`src/rtl/cpu_clock_sequencer.sv`:
```
// cpu_clock_sequencer: command-driven clock-enable sequencer for the MIPS core.
// Produces single-cycle cpu_en pulses at a programmable divide ratio in RUN,
// STEP (one pulse) or BURST (N pulses) mode. halt_req forces an immediate
// return to IDLE and suppresses any further pulse.
module cpu_clock_sequencer #(
  parameter int DIV_W     = 8,
  parameter int CNT_W     = 16,
  parameter int RESET_DIV = 4
) (
  input  logic             clk,
  input  logic             rst_n,
  input  logic             cmd_valid,
  output logic             cmd_ready,
  input  logic [1:0]       cmd_op,
  input  logic [DIV_W-1:0] cmd_div,
  input  logic [CNT_W-1:0] cmd_count,
  input  logic             halt_req,
  output logic             cpu_en,
  output logic             busy,
  output logic             done,
  output logic             aborted,
  output logic [31:0]      pulse_cnt
);

  localparam logic [1:0] IDLE  = 2'd0;
  localparam logic [1:0] RUN   = 2'd1;
  localparam logic [1:0] STEP  = 2'd2;
  localparam logic [1:0] BURST = 2'd3;

  localparam logic [1:0] OP_HALT  = 2'd0;
  localparam logic [1:0] OP_RUN   = 2'd1;
  localparam logic [1:0] OP_STEP  = 2'd2;

  logic [1:0]       state;
  logic [DIV_W-1:0] divR;
  logic [DIV_W-1:0] divCnt;
  logic [DIV_W-1:0] divEff;
  logic [CNT_W-1:0] stepsLeft;
  logic             accept;
  logic             phaseEnd;
  logic             finishing;

  // A divide ratio of 0 behaves like 1 so the core is never starved.
  assign divEff    = (divR == '0) ? DIV_W'(1) : divR;
  assign phaseEnd  = (divCnt == divEff - DIV_W'(1));
  assign cmd_ready = ((state == IDLE) || (state == RUN)) && !halt_req;
  assign accept    = cmd_valid && cmd_ready;
  // STEP ends the edge after its pulse; BURST ends once all steps are spent.
  assign finishing = ((state == STEP) && cpu_en) ||
                     ((state == BURST) && (stepsLeft == '0));

  // Sequencer state, phase counter and registered outputs; halt beats commands.
  always_ff @(posedge clk or negedge rst_n) begin
    if (!rst_n) begin
      state     <= IDLE;
      divR      <= DIV_W'(RESET_DIV);
      divCnt    <= '0;
      stepsLeft <= '0;
      cpu_en    <= 1'b0;
      busy      <= 1'b0;
      done      <= 1'b0;
      aborted   <= 1'b0;
      pulse_cnt <= '0;
    end else begin
      cpu_en  <= 1'b0;
      done    <= 1'b0;
      aborted <= 1'b0;
      if (halt_req) begin
        aborted <= (state == STEP) || (state == BURST);
        state   <= IDLE;
        busy    <= 1'b0;
        divCnt  <= '0;
      end else if (accept) begin
        divCnt <= '0;
        case (cmd_op)
          OP_HALT: begin
            state <= IDLE;
            busy  <= 1'b0;
          end
          OP_RUN: begin
            state <= RUN;
            busy  <= 1'b0;
            divR  <= cmd_div;
          end
          OP_STEP: begin
            state <= STEP;
            busy  <= 1'b1;
            divR  <= cmd_div;
          end
          default: begin
            divR      <= cmd_div;
            stepsLeft <= cmd_count;
            if (cmd_count == '0) begin
              state <= IDLE;
              busy  <= 1'b0;
              done  <= 1'b1;
            end else begin
              state <= BURST;
              busy  <= 1'b1;
            end
          end
        endcase
      end else if (finishing) begin
        state  <= IDLE;
        busy   <= 1'b0;
        done   <= 1'b1;
        divCnt <= '0;
      end else if (state != IDLE) begin
        if (phaseEnd) begin
          divCnt    <= '0;
          cpu_en    <= 1'b1;
          pulse_cnt <= pulse_cnt + 32'd1;
          if (state == BURST) begin
            stepsLeft <= stepsLeft - CNT_W'(1);
          end
        end else begin
          divCnt <= divCnt + DIV_W'(1);
        end
      end
    end
  end

endmodule

```
`config.mk`:
```
export PLATFORM = ihp-sg13g2
export DESIGN_NAME = cpu_clock_sequencer
export DESIGN_NICKNAME = d
export VERILOG_FILES = /design/src/rtl/cpu_clock_sequencer.sv
export SDC_FILE = /design/constraint.sdc
export NUM_CORES = 1
export LEC_CHECK = 0
export ABC_AREA = 1
export BUFFER_PORTS_ARGS = -buffer_cell sg13g2_buf_4
export CAP_MARGIN = 20
export CORE_AREA = 20 20 216 160
export DETAILED_ROUTE_END_ITERATION = 8
export DIE_AREA = 0 0 236 180
export MAX_ROUTING_LAYER = Metal4
export PLACE_DENSITY = 0.52
export SYNTH_ARGS = -nofsm -noshare
export SYNTH_HDL_FRONTEND = slang
export SYNTH_SLANG_ARGS = --single-unit
```
`constraint.sdc`:
```
create_clock -name clk -period 3.3 [get_ports clk]
set_clock_uncertainty 0.2 [all_clocks]
set_input_delay 0.33 -clock clk [delete_from_list [all_inputs] [get_ports clk]]
set_output_delay 0.33 -clock clk [all_outputs]
set_load 0.02 [all_outputs]
```
# Word-level counts from Yosys, hierarchy flattened
# Index checks and enable logic that the tools add are counted.
[op_classes] n_bitwise=4 n_addsub=4 multipliers=0 muxes=33 shift=0 n_eq_ne=8 div_mod_pow=0 n_lt_le_gt_ge=0 reduce_logical=24
[ops] op="$mux 16" count=6
[ops] op="$mux 8" count=6
[ops] op="$add 32x1->32 const B" count=1
[ops] op="$logic_not 16->1" count=2
[ops] op="$sub 16x1->16 const B" count=1
[ops] op="$mux 1" count=15
[ops] op="$add 8x1->8 const B" count=1
[ops] op="$eq 8x8->1" count=1
[ops] op="$logic_not 8->1" count=1
[ops] op="$mux 2" count=4
[ops] op="$reduce_bool 2->1" count=4
[ops] op="$sub 8x1->8 const B" count=1
[ops] op="$eq 2x2->1 const B" count=3
[ops] op="$pmux 2 s3" count=1
[ops] op="$reduce_and 6->1" count=1
[ops] op="$reduce_and 5->1" count=1
[ops] op="$eq 2x1->1 const B" count=2
[ops] op="$logic_and 1x1->1" count=4
[ops] op="$logic_not 2->1" count=2
[ops] op="$ne 2x2->1 const B" count=2
[ops] op="$not 1->1" count=4
[ops] op="$reduce_bool 4->1" count=1
[ops] op="$logic_or 1x1->1" count=3
[ops] op="$reduce_and 3->1" count=1
[ops] op="5 further kinds" count=5
[totals] out_inout_bits=37 inputBits=30 mem_bits_ro=0 ff_bits=70 n_memories=0 elab_cells=82 ram_bits=0 latchBits=0

# Longest topological paths before layout
# Gate-level depths: netlist of run 1.
[depth] ltp_word=9 depth_mapped=21 depth_no_buf=21

# Worst setup path after synthesis of run 1
# OpenSTA, ideal clock, no wires.
[synth_timing] path_type="reg2reg" startpoint="reg divR[2]" endpoint="reg pulse_cnt[31]" setup_slack_ps=1124 synth_period_minus_slack_ps=2176 t_arrival_ps=1856 stages_incl_launch_ff=21 path_buffers=0 required_ps=2980 setup_ps=120 cell_sequence="dfrbpq_1 -> inv_2 -> nor2_2 -> nand3_1 -> nand2_2 -> nor2_2 -> nand2_1 -> nand2_1 -> nand2_1 -> xnor2_1 -> nand2_1 -> nor2_1 -> nand2_1 -> nor2b_2 -> nand4_1 -> nor3_2 -> nand4_1 -> nor2_2 -> nand2_1 -> nand2_1 -> nand2_1"
[synth_between] elab_chain_cells=5
[synth_lines] element="start, declared" line="35" source="logic [DIV_W-1:0] divR;"
[synth_lines] element="start signal, assigned" line="56" source="divR <= DIV_W'(RESET_DIV);"
[synth_lines] element="start signal, assigned" line="83" source="divR <= cmd_div;"
[synth_lines] element="start signal, assigned" line="88" source="divR <= cmd_div;"
[synth_lines] element="$logic_not 8->1" line="44" source="assign divEff = (divR == '0) ? DIV_W'(1) : divR;"
[synth_lines] element="$mux 8 *" line="44"
[synth_lines] element="$sub 8x1->8 *" line="45" source="assign phaseEnd = (divCnt == divEff - DIV_W'(1));"
[synth_lines] element="$eq 8x8->1 *" line="45"
[synth_lines] element="$reduce_and 5->1 (no source line) *"
[synth_lines] element="end signal, assigned" line="112" source="pulse_cnt <= pulse_cnt + 32'd1;"
[synth_lines] element="end, declared" line="22" source="output logic [31:0] pulse_cnt"
# Every way passes the cells marked *; elsewhere a longest branch is shown, timed or not.
# A chain may end at the register's enable or synchronous reset.

# Worst setup path after layout of run 1
# Same ends and word-level chain as after synthesis.

==> impl_metrics.sql, run 1 <==
INSERT INTO impl_metrics (metric_group, metric, value, unit) VALUES
('global_routing', 'grt_first_pass_wirelength', '20000', 'um'),
('floorplanning', 'initial_standard_cell_utilization_of_the_core', '24.7', '%'),
('synthesis', 'synthesis.area_per_instance', '15.2', 'sq um'),
('floorplanning', 'core.rowCount', '36', ''),
('sta', 'setup-violations-final', '0', ''),
('setup_path', 'cp_data_arrival_time', '2.65', 'ns'),
('cts', 'clock_tree_from_tritoncts', 'built', ''),
('placed_design', 'hpwl', '10300', 'um'),
('sta', 'finalWorstSetupSlack', '0.624', 'ns'),
('cts', 'post_cts_repair_setup_buffers', '0', ''),
('global_routing', 'number_of_global_route_vias_before_repair', '3237', ''),
('setup_path', 'cp-start-kind', 'register', ''),
('cts', 'cts_hold_repair.buffers', '6', ''),
('floorplanning', 'placeable_area', '0.0266', 'sq mm'),
('run', 'drv_cap', '0', ''),
('setup_path', 'cp_max_fo', '7', ''),
('pwr', 'ir_worst_vdd', '0.0119', 'V'),
('finish', 'insertedDiodeCount', '0', ''),
('finish', 'final_core_utilization', '32.2', '%'),
('setup_path', 'crit_start', 'divR[2]', ''),
('setup_path', 'critical_setup_path_kind', 'reg -> reg', ''),
('synthesis', 'post_synth_and_or_nand_nor_area_fraction', '24.2', '%'),
('setup_path', 'critical_path.endpoint_type', 'register', ''),
('cts', 'cts_max_path_buffers', '2', ''),
('cts', 'insertion_delay', '0.29', 'ns'),
('hold_path', 'min-delay-path-class', 'in -> async', ''),
('sta', 'drv_slew', '0', ''),
('route', 'routed-via-count', '3022', ''),
('route', 'route.detailed.drc', '0', ''),
('placed_design', 'post_dp_area', '0.00764', 'sq mm'),
('finish', 'final_layout_size_suffix_gt1_share', '18.0', '%'),
('setup_path', 'r2r_start', 'divR[2]', ''),
('placed_design', 'dpl_worst_slack', '0.587', 'ns'),
('synthesis', 'synth_compound_area_share', '8.89', '%'),
('synthesis', 'synthesis.area', '0.00659', 'sq mm'),
('floorplanning', 'io_pins', '67', ''),
('setup_path', 'r2r.worst_path.cells', '19', ''),
('cts', 'resized_after_cts', '0', ''),
('run_status', 'outcome', 'finished with violations', ''),
('placed_design', 'portBuffers', '66', ''),
('floorplanning', 'die-area', '0.0425', 'sq mm'),
('sta', 'totalNegativeSetupSlack', '0', 'ns'),
('cts', 'cts.clk_slew.worst_paths', '0.03', 'ns'),
('synthesis', 'synth.top_cell.area_share', '51.3', '%'),
('finish', 'num-nets-final', '570', ''),
('synthesis', 'synth_area_leaders', 'dfrbpq_1 (51%), nand2_1 (7.6%), xnor2_1 (5.9%)', ''),
('sta', 'min_period', '2.68', 'ns'),
('floorplanning', 'die-height', '180', 'um'),
('cts', 'cts.root.buffer_cell', 'buf_8', ''),
('sta', 'fanout_violations', '1', ''),
('setup_path', 'required', '3.27', 'ns'),
('synthesis', 'synth_unique_cells', '26', ''),
('cts', 'number_of_buffers_created_by_cts', '17', ''),
('floorplanning', 'dieWidth', '236', 'um'),
('synthesis', 'postSynthRegisterBits', '69', ''),
('pwr', 'power_density_normalized_to_cell_area', '299', 'mW/mm^2'),
('synthesis', 'synth_xor_area_share', '7.71', '%'),
('global_routing', 'grt_max_degree', '17', ''),
('synthesis', 'synth-warning-count', '1', ''),
('cts', 'cts-htree-levels', '4', ''),
('route', 'ant_nets', '0', ''),
('route', 'wl_per_cell', '23.1', 'um'),
('sta', 'maxClockFrequency', '374', 'MHz'),
('run_status', 'violations_in_the_final_reports', 'fanout limit', ''),
('global_routing', 'grt_antenna_before_repair', '0', ''),
('floorplanning', 'tapCellCount', '0', ''),
('synthesis', 'yosys-top-cells-count', 'dfrbpq_1 (69), nand2_1 (69), inv_1 (62)', ''),
('synthesis', 'postSynthNetCount', '464', ''),
('cts', 'tritoncts_num_sinks', '69', ''),
('sta', 'number_of_hold_violations_in_the_final_report', '0', ''),
('setup_path', 'reg2reg_slack', '0.62', 'ns');
power by group:
part | internal (uW) | total, uW | switching (uW)
sequential | 1230 | 1280 | 48.0
combinational | 118 | 252 | 134
clock | 734 | 1030 | 296
layer usage:
metal / vias up / wire, um / global-route usage, %
Metal4: 0 / 55 / 0
Metal3: 21 / 6290 / 7.61
Metal1: 1684 / - / -
Metal2: 1317 / 6320 / 8.92
Metal5: - / 0 / -
kinds of logic after synthesis:
| logic type | after synthesis |
|---|---|
| AO/OA/AOI/OAI | 64 |
| XOR/XNOR | 35 |
| buffers and inverters | 72 |
| flip-flops | 69 |
| multiplexers | 6 |
| AND/OR/NAND/NOR | 188 |
flip-flops by register name, indices dropped and copies added, names as in the netlist:
| register | cells |
|---|---|
| pulse_cnt | 32 |
| stepsLeft | 16 |
| divCnt | 8 |
| divR | 8 |
| aborted | 1 |
| busy | 1 |
| cpu_en | 1 |
| done | 1 |
| state | 1 |
worst min-delay path by stage:
stage	cells past startpoint	endpoint	startpoint	slack [ns]
6_report	1	pulse_cnt[15]	rst_n	0.03
5_1_grt	1	pulse_cnt[20]	rst_n	0.0004
4_1_cts	2	divR[7]	cmd_div[7]	0.0006
3_5_place_dp	2	stepsLeft[14]	stepsLeft[14]	0.08
3_3_place_gp	2	stepsLeft[14]	stepsLeft[14]	0.08
2_1_floorplan	2	stepsLeft[14]	stepsLeft[14]	0.07
area by class of cell:
type                    count  area [sq um]
repair buffers             95          1240
multi-input cells         293          2800
clock inverters            11          59.9
clock buffers              17           749
inverters                  64           352
fillers                  1746         18100
flip-flops and latches     69          3380
metrics by stage:
step | total power (uW) | hold slack [ns]
floorplan | 1450 | 0.0679
global placement | 1530 | 0.0842
detailed placement | 1540 | 0.0821
CTS | 2590 | 0.000637
global route | 2660 | 0.000441
finish | 2560 | 0.0285
worst max-delay path, cell delays in order, from the launching register on:
cell	delay, ns
dfrbpq_1	0.20
inv_2	0.04
nor2_2	0.09
nand3_1	0.14
nand2_2	0.07
nor2_2	0.06
nand2_1	0.06
nand2_1	0.05
nand2_1	0.04
xnor2_1	0.09
nand2_1	0.06
nor2_1	0.06
nand2_1	0.11
nor2b_2	0.08
nand4_1	0.42
nor3_2	0.22
nand4_1	0.29
nor2_2	0.14
nand3_1	0.10
nand2_1	0.05
cells in the final DEF, fill, tap and decap left out, drive strengths merged, types with 8 or more instances in the layout:
master and n:
nor3 21, xor2 8, dlygate4sd3 8, o21ai 35, nand4 9, nor2 42
inv 75, dfrbpq 69, a21oi 26, xnor2 27, buf 104, nor2b 8
nand3 22, nand2 72
(Power assumes the default switching activity.)
==> run 2, diff against run 1 <==
==> constraint.sdc (replaced) <==
create_clock -name clk -period 2.6 [get_ports clk]
set_clock_uncertainty 0.2 [all_clocks]
set_input_delay 0.26 -clock clk [delete_from_list [all_inputs] [get_ports clk]]
set_output_delay 0.26 -clock clk [all_outputs]
set_load 0.02 [all_outputs]
==> run 2 against run 1 <==
  * Cell count up 4.9%
  * Non-clock buffer count rose by 27
  * Largest cell class unchanged
  * The run still ends with fanout limit unresolved
  * Clock power up 29%
  * Design area grew 3.7%
  * Routed wire length rose by 4.7%
  * Worst hold slack got worse by 0.011 ns
  * Critical path type unchanged
==> impl_metrics.sql, run 2 (synthesized netlist as in run 1, its figures left out) <==
INSERT INTO impl_metrics (metric_group, metric, value, unit) VALUES
('run_status', 'outcome', 'finished with violations', ''),
('run_status', 'violations_in_the_final_reports', 'fanout limit', ''),
('finish', 'layout.filler_cells', '1745', ''),
('setup_path', 'reg2reg_slack', '0.16', 'ns'),
('placed_design', 'dpl_worst_slack', '0.0299', 'ns'),
('finish', 'num-nets-final', '597', ''),
('sta', 'hold_slack', '0.0170', 'ns'),
('setup_path', 'crit_slowest_cell', 'nand4_1', ''),
('sta', 'fanout_violations', '1', ''),
('finish', 'regMostFlops', 'pulse_cnt', ''),
('floorplanning', 'core.rowCount', '36', ''),
('sta', 'number_of_hold_violations_in_the_final_report', '0', ''),
('finish', 'layoutNonFillerInstCount', '576', ''),
('route', 'wl_per_cell', '23.0', 'um'),
('route', 'routed-via-count', '3150', ''),
('setup_path', 'cp_data_arrival_time', '2.42', 'ns'),
('pwr', 'ir_worst_vdd', '0.00965', 'V'),
('setup_path', 'r2r.worst_path.cells', '20', ''),
('cts', 'cts.clk_slew.worst_paths', '0.03', 'ns'),
('pwr', 'pwr-share-clk', '40.1', '%'),
('sta', 'grt_setup_unrepaired', 'yes', ''),
('cts', 'cts_max_path_buffers', '2', ''),
('pwr', 'total_switching_power', '638', 'uW'),
('global_routing', 'grt_first_pass_wirelength', '20800', 'um'),
('pwr', 'power_density_normalized_to_cell_area', '372', 'mW/mm^2'),
('placed_design', 'dp_cells', '522', ''),
('finish', 'area_growth_syn_to_layout', '35.0', '%'),
('cts', 'tritoncts_num_sinks', '69', ''),
('hold_path', 'whs_endpoint', 'stepsLeft[13]', ''),
('floorplanning', 'die-area', '0.0425', 'sq mm'),
('pwr', 'leakage', '1.17', 'uW'),
('sta', 'slew-limit-headroom', '85.6', '%'),
('setup_path', 'required', '2.57', 'ns'),
('route', 'dr.first_iter.drc_count', '65', ''),
('setup_path', 'cp_max_fo', '5', ''),
('placed_design', 'routabilityCongestion', '0.645', ''),
('setup_path', 'r2r_start', 'divR[2]', ''),
('cts', 'cts.root.buffer_cell', 'buf_8', ''),
('setup_path', 'crit_path_cell_trace', 'inv_2, nor2_2, nand3_1, nand2_2, nor2_2, nand3_1, nand2_1, nand2_1, xnor2_1, nor2_2, nand2_2, nor2b_2, nand4_1, buf_1, nor3_2, nand4_1, buf_2, nor2_2, nand3_1, nand2_2', ''),
('finish', 'reg_top3', 'pulse_cnt x32, stepsLeft x16', ''),
('hold_path', 'worst_hold_path.num_cells', '3', ''),
('finish', 'fin_area', '0.00890', 'sq mm'),
('setup_path', 'critical_setup_path_kind', 'reg -> reg', ''),
('setup_path', 'cp-start-kind', 'register', ''),
('pwr', 'share_comb_of_total_power', '10.6', '%'),
('global_routing', 'grt_max_degree', '17', ''),
('sta', 'finalWorstSetupSlack', '0.157', 'ns'),
('sta', 'drv_slew', '0', ''),
('finish', 'max_reg_flops', '32', ''),
('floorplanning', 'tapCellCount', '0', ''),
('sta', 'least_margin_pin_slew', '0.360', 'ns'),
('setup_path', 'path_buf_inv', '3', ''),
('floorplanning', 'placeable_area', '0.0266', 'sq mm'),
('sta', 'maxClockFrequency', '409', 'MHz'),
('floorplanning', 'io_pins', '67', ''),
('placed_design', 'portBuffers', '66', ''),
('finish', 'most-common-layout-cells', 'inv_1 (73), buf_4 (67), nand2_1 (63), dfrbpq_1 (63), buf_1 (39)', ''),
('sta', 'final.period_utilization', '94.0', '%'),
('setup_path', 'timing.rr.end', 'pulse_cnt[31]', ''),
('setup_path', 'critical_path.endpoint_type', 'register', ''),
('route', 'route.detailed.drc', '0', ''),
('floorplanning', 'dieWidth', '236', 'um'),
('finish', 'final_core_utilization', '33.4', '%'),
('sta', 'min_period', '2.44', 'ns'),
('finish', 'insertedDiodeCount', '0', ''),
('route', 'detail_route.vias_per_cell', '5.47', ''),
('global_routing', 'gr-total-overflow', '0', ''),
('run', 'drv_cap', '0', ''),
('route', 'drt_first_pass_iters', '4', ''),
('route', 'ant_nets', '0', ''),
('pwr', 'internal-power', '2670', 'uW'),
('pwr', 'portion_of_total_power_attributed_to_sequential_cells', '49.3', '%'),
('cts', 'number_of_buffers_created_by_cts', '17', ''),
('setup_path', 'crit_path_frequent_cell', 'nor2_2', ''),
('hold_path', 'min-delay-path-class', 'in -> reg', ''),
('sta', 'setup-violations-final', '0', ''),
('placed_design', 'post_dp_area', '0.00771', 'sq mm'),
('cts', 'clock_tree_from_tritoncts', 'built', ''),
('cts', 'cts-htree-levels', '4', ''),
('global_routing', 'number_of_global_route_vias_before_repair', '3385', ''),
('route', 'finalWirelength', '13300', 'um'),
('finish', 'layout.cells.most_common', 'inv_1', ''),
('global_routing', 'grt_use_total', '5.84', '%'),
('cts', 'insertion_delay', '0.30', 'ns'),
('setup_path', 'critical_path.max_stage_delay', '0.21', 'ns'),
('placed_design', 'hpwl', '10400', 'um'),
('hold_path', 'startpoint_of_the_worst_hold_path', 'cmd_count[13]', ''),
('pwr', 'power.switching_fraction', '19.3', '%'),
('floorplanning', 'initial_standard_cell_utilization_of_the_core', '24.7', '%'),
('floorplanning', 'die-height', '180', 'um'),
('setup_path', 'worst_path_dominant_cell_family', 'simple AND/OR/NAND/NOR gates', ''),
('finish', 'final_layout_size_suffix_gt1_share', '21.4', '%'),
('global_routing', 'grt_antenna_before_repair', '0', '');
-- run 2: layout make-up --
type | count | area [sq um] | share of cell area (%)
timing repair buffer | 122 | 1490 | 16.7
inverter | 64 | 352 | 3.95
multi-input combinational | 293 | 2860 | 32.1
clock buffer | 17 | 749 | 8.42
sequential | 69 | 3390 | 38.1
clock inverter | 11 | 59.9 | 0.673
-- run 2: layer usage --
| layer | GRT usage (%) | wire length, um |
|---|---|---|
| Metal3 | 7.83 | 6480 |
| Metal2 | 9.20 | 6730 |
| Metal4 | 0 | 49 |
| Metal5 | - | 0 |
-- run 2: per-stage QoR --
step / power [uW] / TNS (ns)
finish: 3310 / 0
global route: 3440 / -0.218
CTS: 3310 / 0
detailed placement: 1950 / 0
global placement: 1950 / 0
floorplan: 1840 / 0
-- run 2: power groups by stage --
| stage | clock network (uW) | registers (uW) | logic, uW |
|---|---|---|---|
| 5_1_grt | 1400 | 1640 | 396 |
| 6_report | 1330 | 1630 | 351 |
| 2_1_floorplan | 0 | 1630 | 213 |
| 3_3_place_gp | 0 | 1640 | 314 |
| 4_1_cts | 1350 | 1630 | 332 |
| 3_5_place_dp | 0 | 1640 | 318 |
-- run 2: how the worst max path moves through the flow --
stage                       from       endpoint  slack (ns)  depth (start not counted)
floorplan                divR[2]  pulse_cnt[31]        0.42                         20
global placement    pulse_cnt[0]  pulse_cnt[31]        0.08                         14
detailed placement  pulse_cnt[0]  pulse_cnt[31]        0.03                         14
CTS                 pulse_cnt[0]  pulse_cnt[31]        0.02                         14
global route             divR[2]  pulse_cnt[31]       -0.11                         20
finish                   divR[2]  pulse_cnt[31]        0.16                         20
-- run 2: repair_timing --
action                                 in CTS  in global routing
resized for setup                           0                 21
hold buffers                               12                  0
endpoints found under the hold margin      14                  0
setup endpoints to repair                   0                 11
setup buffers                               0                 14
-- run 2: tightest hold or removal path, stage by stage --
cell and delay (ns):
buf_4 0.06, nor2_1 0.08, o21ai_1 0.07
==> run 3, diff against run 2 <==
--- a/config.mk
+++ b/config.mk
@@ -5,12 +5,11 @@
 export SDC_FILE = /design/constraint.sdc
 export NUM_CORES = 1
 export LEC_CHECK = 0
-export ABC_AREA = 1
 export BUFFER_PORTS_ARGS = -buffer_cell sg13g2_buf_4
-export CAP_MARGIN = 20
-export CORE_AREA = 20 20 216 160
+export CAP_MARGIN = 15
+export CORE_AREA = 20 20 225 167
 export DETAILED_ROUTE_END_ITERATION = 8
-export DIE_AREA = 0 0 236 180
+export DIE_AREA = 0 0 245 187
 export MAX_ROUTING_LAYER = Metal4
 export PLACE_DENSITY = 0.52
 export SYNTH_ARGS = -nofsm -noshare
==> run 3 against run 2 <==
  * The run still ends with fanout limit unresolved
  * Via count up 12%
  * Critical path type unchanged
  * Cell count down 2.4%
  * Design area increased by 3.4%
  * Largest cell class is now multi-input combinational cells
  * Routed wire length is 17% higher
  * First-iteration DRC count grew 140%
  * Register-to-register slack gained 0.25 ns
  * Combinational power shrank 15%
  * Critical endpoint is now divCnt[7]
  * Worst hold slack got worse by 0.0021 ns
  * Sequential share of layout area decreased by 1.4 points
  * Highest routed layer unchanged
  * Synthesized cell count increased by 3.2%
==> impl_metrics.sql, run 3 <==
INSERT INTO impl_metrics (metric_group, metric, value, unit) VALUES
('floorplanning', 'initial_standard_cell_utilization_of_the_core', '24.8', '%'),
('route', 'route.detailed.drc', '0', ''),
('sta', 'number_of_hold_violations_in_the_final_report', '0', ''),
('run_status', 'violations_in_the_final_reports', 'fanout limit', ''),
('cts', 'tritoncts_num_sinks', '69', ''),
('pwr', 'share_comb_of_total_power', '9.5', '%'),
('floorplanning', 'core.rowCount', '38', ''),
('synthesis', 'synth_sequential_area_ratio', '46.4', '%'),
('sta', 'slew-limit-headroom', '78.2', '%'),
('synthesis', 'synth.mux.area_fraction', '2.49', '%'),
('sta', 'totalNegativeSetupSlack', '0', 'ns'),
('finish', 'insertedDiodeCount', '0', ''),
('finish', 'area_growth_syn_to_layout', '26.5', '%'),
('hold_path', 'whs_endpoint', 'stepsLeft[2]', ''),
('synthesis', 'synth_compound_area_share', '9.97', '%'),
('placed_design', 'portBuffers', '66', ''),
('sta', 'maxClockFrequency', '457', 'MHz'),
('cts', 'cts-htree-levels', '4', ''),
('finish', 'reg_top3', 'pulse_cnt x32, stepsLeft x16', ''),
('sta', 'drv_slew', '0', ''),
('placed_design', 'dp_cells', '513', ''),
('setup_path', 'cp_max_fo', '8', ''),
('pwr', 'ir_worst_vdd', '0.00696', 'V'),
('route', 'wl_per_cell', '27.5', 'um'),
('global_routing', 'grt_first_pass_wirelength', '24700', 'um'),
('hold_path', 'startpoint_of_the_worst_hold_path', 'cmd_count[2]', ''),
('synthesis', 'yosys-top-cells-count', 'dfrbpq_1 (69), nor3_1 (34), nand2_1 (33)', ''),
('sta', 'grt_setup_unrepaired', 'no', ''),
('cts', 'cts.root.buffer_cell', 'buf_8', ''),
('cts', 'number_of_buffers_created_by_cts', '17', ''),
('route', 'dr.first_iter.drc_count', '154', ''),
('synthesis', 'post_synth_and_or_nand_nor_area_fraction', '26.6', '%'),
('floorplanning', 'io_pins', '67', ''),
('setup_path', 'r2r.worst_path.cells', '9', ''),
('route', 'finalWirelength', '15500', 'um'),
('sta', 'finalWorstSetupSlack', '0.411', 'ns'),
('run', 'drv_cap', '0', ''),
('pwr', 'power.switching_fraction', '18.7', '%'),
('setup_path', 'required', '2.56', 'ns'),
('cts', 'cts.clk_slew.worst_paths', '0.03', 'ns'),
('synthesis', 'yosys.area.top_type', 'dfrbpq_1', ''),
('setup_path', 'r2r_start', 'stepsLeft[0]', ''),
('setup_path', 'critical_path.endpoint_type', 'register', ''),
('floorplanning', 'die-area', '0.0458', 'sq mm'),
('finish', 'regMostFlops', 'pulse_cnt', ''),
('setup_path', 'cp-start-kind', 'register', ''),
('hold_path', 'worst_hold_path.num_cells', '3', ''),
('finish', 'max_reg_flops', '32', ''),
('placed_design', 'hpwl', '12200', 'um'),
('cts', 'resized_after_cts', '0', ''),
('synthesis', 'synthesis.area_per_instance', '16.2', 'sq um'),
('sta', 'final.period_utilization', '84.2', '%'),
('finish', 'most-common-layout-cells', 'dfrbpq_1 (69), buf_4 (66), nor3_1 (34), nand2_1 (33), buf_1 (33)', ''),
('synthesis', 'synth-warning-count', '1', ''),
('floorplanning', 'placeable_area', '0.0294', 'sq mm'),
('sta', 'hold_slack', '0.0149', 'ns'),
('pwr', 'total_switching_power', '590', 'uW'),
('setup_path', 'cp_data_arrival_time', '2.14', 'ns'),
('finish', 'num-nets-final', '583', ''),
('route', 'routed-via-count', '3519', ''),
('synthesis', 'postSynthNetCount', '478', ''),
('global_routing', 'grt_use_total', '6.50', '%'),
('cts', 'insertion_delay', '0.29', 'ns'),
('synthesis', 'post_synth_inst_count', '448', ''),
('synthesis', 'largest_family_of_logic_cells_by_synthesized_area', 'simple AND/OR/NAND/NOR gates', ''),
('global_routing', 'grt_max_degree', '17', ''),
('finish', 'final_layout_size_suffix_gt1_share', '16.9', '%'),
('route', 'detail_route.vias_per_cell', '6.26', ''),
('synthesis', 'synth_unique_cells', '37', ''),
('run_status', 'outcome', 'finished with violations', ''),
('synthesis', 'synth.top_cell.area_share', '46.4', '%'),
('setup_path', 'timing.rr.end', 'divCnt[7]', ''),
('synthesis', 'yosys_most_used_dff', 'dfrbpq_1', ''),
('floorplanning', 'die-height', '187', 'um'),
('cts', 'clock_tree_from_tritoncts', 'built', ''),
('finish', 'layoutNonFillerInstCount', '562', ''),
('placed_design', 'routabilityCongestion', '0.648', ''),
('synthesis', 'postSynthRegisterBits', '69', ''),
('sta', 'fanout_violations', '1', ''),
('finish', 'layout.cells.most_common', 'dfrbpq_1', ''),
('synthesis', 'post-synth-top-count-cell', 'dfrbpq_1', ''),
('setup_path', 'reg2reg_slack', '0.41', 'ns'),
('synthesis', 'synth_xor_area_share', '7.78', '%'),
('pwr', 'leakage', '1.32', 'uW'),
('setup_path', 'critical_setup_path_kind', 'reg -> reg', ''),
('cts', 'cts_max_path_buffers', '2', ''),
('synthesis', 'synthesis.area', '0.00728', 'sq mm'),
('route', 'drt_first_pass_iters', '5', ''),
('global_routing', 'grt_antenna_before_repair', '0', ''),
('sta', 'least_margin_pin_slew', '0.546', 'ns'),
('sta', 'min_period', '2.19', 'ns'),
('pwr', 'portion_of_total_power_attributed_to_sequential_cells', '48.9', '%'),
('route', 'ant_nets', '0', ''),
('pwr', 'internal-power', '2560', 'uW'),
('sta', 'setup-violations-final', '0', ''),
('synthesis', 'synth_area_leaders', 'dfrbpq_1 (46%), xnor2_1 (5.8%), nor3_1 (4.2%)', ''),
('floorplanning', 'dieWidth', '245', 'um'),
('finish', 'final_core_utilization', '31.4', '%'),
('global_routing', 'gr-total-overflow', '0', ''),
('pwr', 'pwr-share-clk', '41.7', '%'),
('hold_path', 'min-delay-path-class', 'in -> reg', ''),
('global_routing', 'number_of_global_route_vias_before_repair', '3772', ''),
('pwr', 'power_density_normalized_to_cell_area', '343', 'mW/mm^2'),
('placed_design', 'dpl_worst_slack', '0.258', 'ns'),
('floorplanning', 'tapCellCount', '0', '');
-- run 3: cell count changes after synthesis, moves of 10 or more --
cell      change
nand2b_1     +12
and2_1       +10
nor2_1       -12
nor4_1       +12
inv_1        -43
nand2_1      -36
a221oi_1     +11
buf_1        +14
nor3_1       +18
-- run 3: what timing repair did --
item | CTS | global route
setup endpoints to repair | 0 | 3
hold endpoints to repair | 22 | 0
hold buffers | 17 | 0
setup buffers | 0 | 4
-- run 3: power by group through the flow --
| stage | clock network, uW | logic (uW) | registers, uW |
|---|---|---|---|
| after floorplan | 0 | 237 | 1520 |
| after global placement | 0 | 278 | 1550 |
| after detailed placement | 0 | 281 | 1550 |
| after CTS | 1340 | 299 | 1540 |
| after global routing | 1380 | 331 | 1550 |
| final | 1320 | 299 | 1540 |
-- run 3: cells by family after synthesis --
| family | after synthesis |
|---|---|
| AND/OR/NAND/NOR | 207 |
| XOR/XNOR | 39 |
| flip-flops | 69 |
| AO/OA/AOI/OAI | 70 |
| buffers and inverters | 53 |
| multiplexers | 10 |
-- run 3: worst max-delay path, stage by stage, from the launching register on --
cell	delay, ns
dfrbpq_1	0.26
nor4_1	0.11
buf_1	0.09
nand3_1	0.08
nor2_1	0.06
o21ai_1	0.16
nand2b_1	0.30
a221oi_1	0.46
nor2_1	0.19
nor2_1	0.13
-- run 3: layout make-up --
cell class	count	area, sq um
inverters	20	111
repair buffers	119	1500
clock buffers	17	749
fillers	1935	20200
multi-input cells	326	3410
clock inverters	11	59.9
flip-flops and latches	69	3380
-- run 3: worst max-delay path by stage --
stage / start / endpoint / cells after the start
global placement: pulse_cnt[8] / pulse_cnt[24] / 9
floorplan: pulse_cnt[0] / pulse_cnt[30] / 10
global route: stepsLeft[0] / divCnt[7] / 9
finish: stepsLeft[0] / divCnt[7] / 9
CTS: pulse_cnt[8] / pulse_cnt[31] / 9
detailed placement: pulse_cnt[8] / pulse_cnt[24] / 9
-- run 3: layer usage --
metal / global-route usage (%) / share of wire (%) / up-vias / wire (um)
Metal5: - / 0 / - / 0
Metal4: 0 / 1.1 / 0 / 175
Metal3: 8.09 / 50 / 50 / 7680
Metal2: 10.9 / 49 / 1637 / 7610
Metal1: - / - / 1832 / -
-- run 3: through the flow --
step | power (uW) | area [sq um]
final | 3160 | 9210
after global routing | 3260 | 9210
after CTS | 3180 | 9180
after global placement | 1830 | 8090
after floorplan | 1760 | 7280
after detailed placement | 1830 | 8090
